### src/rtl/uart_rx_param.sv
// Parametrised UART receiver: oversampled 3-sample majority vote, optional parity, 1/2 stop bits,
// valid/ready output with overrun. Define UART_RX_BREAK_DET_EN to enable line-break detection.
module uart_rx_param #(
    parameter int DATA_BITS   = 8,
    parameter int OVERSAMPLE  = 16,
    parameter int DIV_WIDTH   = 16,
    parameter int SYNC_STAGES = 2
) (
    input  logic                 clock,
    input  logic                 reset,
    input  logic                 rx_in,
    input  logic [DIV_WIDTH-1:0] baud_div,
    input  logic [1:0]           parity_type,
    input  logic                 stop_bits,
    output logic [DATA_BITS-1:0] data_out,
    output logic                 data_valid,
    input  logic                 data_ready,
    output logic                 active_flag,
    output logic [2:0]           error_flag,
    output logic                 break_flag
);

    localparam int OS_W  = $clog2(OVERSAMPLE);
    localparam int BIT_W = $clog2(DATA_BITS + 1);

    localparam logic [OS_W-1:0]  SAMP_A    = OS_W'(OVERSAMPLE / 2 - 1);
    localparam logic [OS_W-1:0]  SAMP_B    = OS_W'(OVERSAMPLE / 2);
    localparam logic [OS_W-1:0]  SAMP_C    = OS_W'(OVERSAMPLE / 2 + 1);
    localparam logic [OS_W-1:0]  OS_LAST   = OS_W'(OVERSAMPLE - 1);
    localparam logic [BIT_W-1:0] BIT_LAST  = BIT_W'(DATA_BITS - 1);

    localparam logic [2:0] S_IDLE   = 3'd0;
    localparam logic [2:0] S_START  = 3'd1;
    localparam logic [2:0] S_DATA   = 3'd2;
    localparam logic [2:0] S_PARITY = 3'd3;
    localparam logic [2:0] S_STOP1  = 3'd4;
    localparam logic [2:0] S_STOP2  = 3'd5;

    logic [SYNC_STAGES-1:0] sync_reg;
    logic                   rx_prev_reg;
    logic                   rx_s;

    logic [2:0]           state_reg,    state_next;
    logic [DIV_WIDTH-1:0] tick_cnt_reg, tick_cnt_next;
    logic [OS_W-1:0]      os_cnt_reg,   os_cnt_next;
    logic [DIV_WIDTH-1:0] div_reg,      div_next;
    logic [1:0]           par_reg,      par_next;
    logic                 stop2_reg,    stop2_next;
    logic [1:0]           samp_reg,     samp_next;
    logic [DATA_BITS-1:0] shift_reg,    shift_next;
    logic [BIT_W-1:0]     bit_cnt_reg,  bit_cnt_next;
    logic                 par_err_reg,  par_err_next;
    logic                 frm_err_reg,  frm_err_next;
    logic                 zero_reg,     zero_next;
    logic                 done_reg,     done_next;
    logic                 active_reg,   active_next;

    logic [DATA_BITS-1:0] dout_reg;
    logic                 valid_reg;
    logic [2:0]           err_reg;
    logic                 brk_reg;

    logic [DIV_WIDTH-1:0] div_eff;
    logic                 tick;
    logic                 decide;
    logic                 maj;
    logic                 armed;
    logic                 start_det;
    logic                 brk_det;

`ifdef UART_RX_BREAK_DET_EN
    logic wait_high_reg, wait_high_next;
    assign armed   = ~wait_high_reg;
    assign brk_det = zero_reg;
`else
    assign armed   = 1'b1;
    assign brk_det = 1'b0;
`endif

    assign rx_s      = sync_reg[SYNC_STAGES-1];
    // The live divisor only matters while idle; a frame runs on the value captured at its start.
    assign div_eff   = (state_reg == S_IDLE) ? baud_div : div_reg;
    assign tick      = (tick_cnt_reg == div_eff);
    assign decide    = tick && (os_cnt_reg == SAMP_C);
    assign maj       = (samp_reg[0] & samp_reg[1]) | (samp_reg[0] & rx_s) | (samp_reg[1] & rx_s);
    assign start_det = (state_reg == S_IDLE) && armed && rx_prev_reg && !rx_s;

    always_ff @(posedge clock or posedge reset) begin
        if (reset) begin
            sync_reg    <= '1;
            rx_prev_reg <= 1'b1;
        end else begin
            sync_reg    <= {sync_reg[SYNC_STAGES-2:0], rx_in};
            rx_prev_reg <= rx_s;
        end
    end

    always_comb begin
        state_next    = state_reg;
        os_cnt_next   = os_cnt_reg;
        div_next      = div_reg;
        par_next      = par_reg;
        stop2_next    = stop2_reg;
        samp_next     = samp_reg;
        shift_next    = shift_reg;
        bit_cnt_next  = bit_cnt_reg;
        par_err_next  = par_err_reg;
        frm_err_next  = frm_err_reg;
        zero_next     = zero_reg;
        done_next     = 1'b0;
        active_next   = active_reg;
`ifdef UART_RX_BREAK_DET_EN
        wait_high_next = wait_high_reg;
        if (rx_s)
            wait_high_next = 1'b0;
`endif
        tick_cnt_next = tick ? '0 : tick_cnt_reg + 1'b1;
        if (tick)
            os_cnt_next = (os_cnt_reg == OS_LAST) ? '0 : os_cnt_reg + 1'b1;
        if (tick && os_cnt_reg == SAMP_A)
            samp_next[0] = rx_s;
        if (tick && os_cnt_reg == SAMP_B)
            samp_next[1] = rx_s;
        if (done_reg)
            active_next = 1'b0;

        case (state_reg)
            S_IDLE: begin
                if (start_det) begin
                    state_next    = S_START;
                    tick_cnt_next = '0;
                    os_cnt_next   = '0;
                    div_next      = baud_div;
                    par_next      = parity_type;
                    stop2_next    = stop_bits;
                    bit_cnt_next  = '0;
                    par_err_next  = 1'b0;
                    frm_err_next  = 1'b0;
                    zero_next     = 1'b1;
                    active_next   = 1'b1;
                end
            end
            S_START: begin
                if (decide) begin
                    if (maj) begin
                        state_next  = S_IDLE;
                        active_next = 1'b0;
                    end else begin
                        state_next  = S_DATA;
                    end
                end
            end
            S_DATA: begin
                if (decide) begin
                    shift_next   = {maj, shift_reg[DATA_BITS-1:1]};
                    zero_next    = zero_reg & ~maj;
                    bit_cnt_next = bit_cnt_reg + 1'b1;
                    if (bit_cnt_reg == BIT_LAST)
                        state_next = (par_reg == 2'b01 || par_reg == 2'b10) ? S_PARITY : S_STOP1;
                end
            end
            S_PARITY: begin
                if (decide) begin
                    // par_reg[0] is 1 for odd, 0 for even: the required value of data^parity.
                    par_err_next = ((^shift_reg) ^ maj) != par_reg[0];
                    zero_next    = zero_reg & ~maj;
                    state_next   = S_STOP1;
                end
            end
            S_STOP1, S_STOP2: begin
                if (decide) begin
                    if (!maj)
                        frm_err_next = 1'b1;
                    zero_next = zero_reg & ~maj;
                    if (state_reg == S_STOP1 && stop2_reg) begin
                        state_next = S_STOP2;
                    end else begin
                        state_next = S_IDLE;
                        done_next  = 1'b1;
`ifdef UART_RX_BREAK_DET_EN
                        wait_high_next = zero_reg & ~maj;
`endif
                    end
                end
            end
            default: begin
                state_next  = S_IDLE;
                active_next = 1'b0;
            end
        endcase
    end

    always_ff @(posedge clock or posedge reset) begin
        if (reset) begin
            state_reg    <= S_IDLE;
            tick_cnt_reg <= '0;
            os_cnt_reg   <= '0;
            div_reg      <= '0;
            par_reg      <= 2'b00;
            stop2_reg    <= 1'b0;
            samp_reg     <= 2'b11;
            shift_reg    <= '0;
            bit_cnt_reg  <= '0;
            par_err_reg  <= 1'b0;
            frm_err_reg  <= 1'b0;
            zero_reg     <= 1'b0;
            done_reg     <= 1'b0;
            active_reg   <= 1'b0;
`ifdef UART_RX_BREAK_DET_EN
            wait_high_reg <= 1'b0;
`endif
        end else begin
            state_reg    <= state_next;
            tick_cnt_reg <= tick_cnt_next;
            os_cnt_reg   <= os_cnt_next;
            div_reg      <= div_next;
            par_reg      <= par_next;
            stop2_reg    <= stop2_next;
            samp_reg     <= samp_next;
            shift_reg    <= shift_next;
            bit_cnt_reg  <= bit_cnt_next;
            par_err_reg  <= par_err_next;
            frm_err_reg  <= frm_err_next;
            zero_reg     <= zero_next;
            done_reg     <= done_next;
            active_reg   <= active_next;
`ifdef UART_RX_BREAK_DET_EN
            wait_high_reg <= wait_high_next;
`endif
        end
    end

    // An all-zero frame reports framing only, whatever the parity bit made of it.
    always_ff @(posedge clock or posedge reset) begin
        if (reset) begin
            dout_reg  <= '0;
            valid_reg <= 1'b0;
            err_reg   <= 3'b000;
            brk_reg   <= 1'b0;
        end else if (done_reg) begin
            if (valid_reg && !data_ready) begin
                err_reg[2] <= 1'b1;
            end else begin
                dout_reg  <= shift_reg;
                valid_reg <= 1'b1;
                err_reg   <= zero_reg ? 3'b010 : {1'b0, frm_err_reg, par_err_reg};
                brk_reg   <= brk_det;
            end
        end else if (valid_reg && data_ready) begin
            valid_reg <= 1'b0;
            brk_reg   <= 1'b0;
        end
    end

    assign data_out    = dout_reg;
    assign data_valid  = valid_reg;
    assign error_flag  = err_reg;
    assign break_flag  = brk_reg;
    assign active_flag = active_reg;

endmodule
### config.mk
export PLATFORM = ihp-sg13g2
export DESIGN_NAME = uart_rx_param
export DESIGN_NICKNAME = d
export VERILOG_FILES = /design/src/rtl/uart_rx_param.sv
export SDC_FILE = /design/constraint.sdc
export NUM_CORES = 1
export LEC_CHECK = 0
export BUFFER_PORTS_ARGS = -buffer_cell sg13g2_buf_2
export CAP_MARGIN = 15
export CORE_MARGIN = 30
export CORE_UTILIZATION = 55
export CTS_CLUSTER_SIZE = 7
export DETAILED_ROUTE_END_ITERATION = 10
export PLACE_DENSITY = 0.77
export SYNTH_ARGS = -nofsm -noshare
export SYNTH_HDL_FRONTEND = slang
export SYNTH_SLANG_ARGS = --single-unit
### constraint.sdc
create_clock -name clock -period 2.35 [get_ports clock]
set_input_delay 0.47 -clock clock [delete_from_list [all_inputs] [get_ports clock]]
set_output_delay 0.47 -clock clock [all_outputs]
set_load 0.005 [all_outputs]
==> results of run 1 <==
## critical path, delay by kind of cell (launching register included)
family          cells  cell delay, ps
compound gates      2             250
buf+inv             3             550
simple gates        4             740
mux                 1             180
flops               1             180
## synth_stat cells (10+ instances only)
| cell type | instances |
|---|---|
| sg13g2_xnor2_1 | 25 |
| sg13g2_xor2_1 | 10 |
| sg13g2_nand2b_1 | 16 |
| sg13g2_mux2_1 | 38 |
| sg13g2_dfrbpq_1 | 76 |
| sg13g2_a21oi_1 | 15 |
| sg13g2_inv_1 | 30 |
| sg13g2_nand3_1 | 12 |
| sg13g2_o21ai_1 | 19 |
| sg13g2_nand4_1 | 11 |
| sg13g2_nor2_1 | 34 |
| sg13g2_nand2_1 | 24 |
## through the flow
step	std cells	hold slack (ps)
after floorplan	379	184
after global placement	430	185
after detailed placement	430	184
after CTS	451	194
after global routing	451	195
final	451	193
## logic make-up (layout without fill, tap and decap cells)
logic type	Yosys count	after routing	synth area share
muxes	38	38	0.0975
DFF	76	76	0.526
and+or+nand+nor	136	136	0.179
AOI/OAI and AO/OA	49	49	0.0695
other	1	1	0.00103
buffers and inverters	44	116	0.0554
xor gates and xnor gates	35	35	0.0718
## final timing paths
check,from,to
worst max-delay path,state_reg[0],shift_reg[5]
worst min-delay path,sync_reg[0],sync_reg[1]
worst max register to register,state_reg[0],shift_reg[5]
worst min register to register,sync_reg[0],sync_reg[1]
max in group asynchronous,reset,data_out[2]
min in group asynchronous,reset,sync_reg[0]
## final cells by class
| class | instances | share of cell area |
|---|---|---|
| flip-flops and latches | 76 | 0.477 |
| multi-input cells | 258 | 0.378 |
| clock inverters | 4 | 0.00279 |
| inverters | 30 | 0.0209 |
| repair buffers | 65 | 0.0693 |
| clock buffers | 17 | 0.0502 |
| tie cells | 1 | 0.000930 |
## where the power goes
part           switching [mW]  total (mW)  internal (mW)
registers             0.00643        1.73           1.72
logic                  0.0348      0.0641         0.0293
clock network           0.336       0.853          0.518
## metal layers
layer   up-vias  routed length, µm  global-route usage
Metal1     1494                  -                   -
Metal2     1225               6160               0.135
Metal3       63               5190              0.0869
Metal4        0                342            0.000580
Metal5        -                  0                   0
==> results.json, run 1 <==
{
  "wirelength_mm": 11.7,
  "max-vdd-ir-drop_v": 0.00420,
  "postCtsSetupBuffers": 0,
  "grt_first_pass_wirelength_mm": 18.9,
  "yosys_register_bits": 76,
  "grt_max_degree": 17,
  "layout_commonest_cell": "sg13g2_dfrbpq_1",
  "seq_area_um2": 3720,
  "post_drt_via_cell_ratio": 6.17,
  "crit_path_frequent_cell": "sg13g2_buf_1",
  "final_cell_mix": "sg13g2_dfrbpq_1 (76), sg13g2_mux2_1 (38), sg13g2_buf_2 (38)",
  "fin_crit_sh": 0.857,
  "final.setup.tns_ps": 0,
  "worst_pin_slew_ps": 396,
  "synth_seq_area_share": 0.526,
  "coreArea_um2": 12400,
  "power_density_cells_nw_per_um2": 339,
  "worst_reg_to_reg_path_cell_count": 10,
  "multi_input_area_um2": 2950,
  "postSynthCellCount": 379,
  "die-area_um2": 30100,
  "final.min_clock_period_ps": 2010,
  "synth.top_cells.by_area": "sg13g2_dfrbpq_1 (53%), sg13g2_mux2_1 (9.7%), sg13g2_xnor2_1 (5.1%)",
  "synth_largest_type_area_fraction": 0.526,
  "mappedNetlistNets": 402,
  "required_ps": 2570,
  "floorplan.initialDensity": 0.572,
  "overall_die_height_um": 173,
  "drt_first_pass_iters": 4,
  "yosysUniqueCellTypes": 33,
  "total_leakage_power_nw": 330,
  "yosys_most_used_dff": "sg13g2_dfrbpq_1",
  "post-synth-top-area-cell": "sg13g2_dfrbpq_1",
  "max_cap_viol_count": 0,
  "cts_buffers": 17,
  "cts_hold_buf": 0,
  "final_net_count": 472,
  "critical_path_arrival_ps": 2230,
  "iter_0_drt_violations": 225,
  "gr-usage-all-layers": 0.0542,
  "area_growth_syn_to_layout_pct": 10.3,
  "dpl_cell_area_um2": 7390,
  "filler_cell_count": 624,
  "final_util": 0.631,
  "avgRoutedWirePerCell_um": 25.9,
  "hold_path_class": "reg2reg",
  "antenna_violations_before_repair": 0,
  "grt_overflow": 0,
  "synthesis.yosys.warnings": 1,
  "fin_worst_skew_ps": 4.01,
  "worst_setup_path_end_kind": "register",
  "maxSlewViolCount": 0,
  "final_hold_fails": 0,
  "synth_area_um2": 7070,
  "critPathLaunchType": "register",
  "max_freq_mhz": 496,
  "place.gp.congestion": 0.492,
  "standard_cell_rows": 29,
  "clock_path_buffers": 2,
  "hold_crit_depth": 0,
  "ff2ff_setup_slack_ps": 340,
  "number_of_sinks_handled_by_clock_tree_synthesis": 76,
  "cpMaxStageDelayCell": "sg13g2_and4_1",
  "first_global_vias": 2976,
  "antenna-diode-count": 0,
  "port_buffers": 35,
  "syn_avg_cell_area_um2": 18.7,
  "critical_path.max_fanout": 8,
  "worst_setup_hold_path_clk_slew_ps": 30,
  "timing.setup.critical_path_class": "reg2reg",
  "crit_path_cell_trace": "buf_1 > nor3_2 > buf_1 > a21oi_1 > a22oi_1 > nand2_1 > nor4_2 > and4_1 > buf_2 > mux2_1",
  "drtAntennaViolNets": 0,
  "worst_path_largest_cell_delay_ps": 290,
  "place_hpwl_mm": 9.07,
  "ctsResizeCount": 0,
  "pin_count": 37,
  "tapCellCount": 0,
  "final_critical_path_setup_slack_ps": 336,
  "fin_area_um2": 7800,
  "failed_checks": "max-fanout violations",
  "run_status": "complete, but fails checks",
  "clk-insertion-delay-late_ps": 330,
  "rsz_0062_raised_after_global_routing": "no",
  "drc": 0,
  "tritoncts": "done",
  "timing.final.setup_violations": 0,
  "p_total_mw": 2.64,
  "floorplan.die.width_um": 173,
  "pre_cts_ws_ps": 358,
  "clock-root-buffer": "sg13g2_buf_4",
  "h-tree-depth": 4,
  "timing.max_slew.rel_slack": 0.842,
  "final_layout_size_suffix_gt1_frac": 0.135,
  "detailroute.via_count": 2782,
  "fanout_violations": 1
}
No activity file was read; power rests on OpenSTA's default activity.
==> run 2: changes to the inputs <==
CORE_UTILIZATION = 58   (was 55)
PLACE_DENSITY = 0.8   (was 0.77)
==> results.json, run 2 (same netlist as run 1, synthesis figures left out) <==
{
  "run_status": "complete, but fails checks",
  "failed_checks": "max-fanout violations",
  "total_leakage_power_nw": 314,
  "required_ps": 2560,
  "worst_setup_hold_path_clk_slew_ps": 30,
  "cts_hold_buf": 0,
  "place_hpwl_mm": 8.74,
  "top_signal_layer_used": "Metal4",
  "crit_end": "shift_reg[3]",
  "post_drt_via_cell_ratio": 6.09,
  "crit_path_cell_trace": "buf_1 > nor3_2 > buf_1 > a21oi_1 > a22oi_1 > nand2_1 > nor4_2 > and4_1 > buf_1 > mux2_1",
  "worst_setup_path_end_kind": "register",
  "max_cap_viol_count": 0,
  "maxSlewViolCount": 0,
  "layout_commonest_cell": "sg13g2_dfrbpq_1",
  "critical_path.max_fanout": 8,
  "critical_path_arrival_ps": 2280,
  "final_cell_mix": "sg13g2_dfrbpq_1 (76), sg13g2_mux2_1 (38), sg13g2_buf_2 (37)",
  "gr-usage-all-layers": 0.0540,
  "grt_overflow": 0,
  "antenna_violations_before_repair": 0,
  "coreArea_um2": 12000,
  "hold_path_class": "reg2reg",
  "drtAntennaViolNets": 0,
  "clock-root-buffer": "sg13g2_buf_4",
  "standard_cell_rows": 29,
  "first_global_vias": 2965,
  "critPathLaunchType": "register",
  "p_total_mw": 2.63,
  "tritoncts": "done",
  "multi_input_area_um2": 2950,
  "seq_area_um2": 3720,
  "floorplan.initialDensity": 0.587,
  "r2r-start": "state_reg[0]",
  "critPathLaunch": "state_reg[0]",
  "timing.max_slew.rel_slack": 0.884,
  "final_layout_size_suffix_gt1_frac": 0.133,
  "cts_buffers": 17,
  "r2r_end": "shift_reg[3]",
  "final_hold_fails": 0,
  "timing.setup.critical_path_class": "reg2reg",
  "floorplan.die.width_um": 170,
  "h-tree-depth": 4,
  "ctsResizeCount": 0,
  "grt_max_degree": 17,
  "avgRoutedWirePerCell_um": 24.7,
  "postCtsSetupBuffers": 0,
  "grt_first_pass_wirelength_mm": 18.1,
  "detailroute.via_count": 2748,
  "wl_metal2_mm": 5.87,
  "fin_worst_skew_ps": 3.39,
  "worst_path_largest_cell_delay_ps": 290,
  "area_growth_syn_to_layout_pct": 10.2,
  "worst_reg_to_reg_path_cell_count": 10,
  "overall_die_height_um": 170,
  "max-vdd-ir-drop_v": 0.00404,
  "final.setup.tns_ps": 0,
  "filler_cell_count": 573,
  "iter_0_drt_violations": 131,
  "drc": 0,
  "cpMaxStageDelayCell": "sg13g2_and4_1",
  "rsz_0062_raised_after_global_routing": "no",
  "antenna-diode-count": 0,
  "wirelength_mm": 11.1,
  "fanout_violations": 1,
  "path_delay_family": "simple AND/OR/NAND/NOR gates",
  "number_of_sinks_handled_by_clock_tree_synthesis": 76,
  "die-area_um2": 29000,
  "max_freq_mhz": 483,
  "worst_pin_slew_ps": 292,
  "pin_count": 37,
  "fin_crit_sh": 0.881,
  "crit_path_frequent_cell": "sg13g2_buf_1",
  "timing.final.setup_violations": 0,
  "clock_path_buffers": 2,
  "port_buffers": 35,
  "drt_first_pass_iters": 4,
  "detailroute.wirelength.metal4_um": 226,
  "place.gp.congestion": 0.491,
  "final.min_clock_period_ps": 2070,
  "timing.hold.worst.start": "sync_reg[0]",
  "final_net_count": 472,
  "tapCellCount": 0,
  "ff2ff_setup_slack_ps": 280,
  "detailroute.wirelength.metal3_mm": 5.03,
  "clk-insertion-delay-late_ps": 330,
  "cp_num_buf_inv": 3,
  "power_density_cells_nw_per_um2": 337,
  "worstSetupPathDepth": 10
}
-- run 2: power breakdown --
group          internal, mW  switching [mW]
Combinational        0.0293          0.0343
Clock                 0.517           0.319
Sequential             1.72         0.00667
Total                  2.27           0.360
-- run 2: layout make-up --
class	count	area share
Clock buffer	17	0.0503
Inverter	30	0.0209
Clock inverter	4	0.00279
Tie cell	1	0.000931
Timing Repair Buffer	65	0.0691
Multi-Input combinational cell	258	0.379
Sequential cell	76	0.477
-- run 2: worst min-delay path by stage --
stage	slack, ps	cells after the start	to
2_1_floorplan	180	0	sync_reg[1]
5_1_grt	210	0	sync_reg[1]
4_1_cts	210	0	sync_reg[1]
6_report	200	0	sync_reg[1]
3_5_place_dp	200	0	sync_reg[1]
3_3_place_gp	190	0	sync_reg[1]
-- run 2: layer usage --
layer | vias to the layer above | track usage
Metal5 | - | 0
Metal4 | 0 | 0.000777
Metal3 | 41 | 0.0877
Metal2 | 1217 | 0.132
Metal1 | 1490 | -
-- run 2: metrics by stage --
step	util	instances	area, µm²	hold WS [ps]	setup slack (ps)
6_report	0.647	451	7800	203	280
3_5_place_dp	0.613	430	7380	198	265
4_1_cts	0.647	451	7800	206	303
2_1_floorplan	-	379	7070	184	351
3_3_place_gp	0.613	430	7380	189	323
5_1_grt	0.647	451	7800	206	147
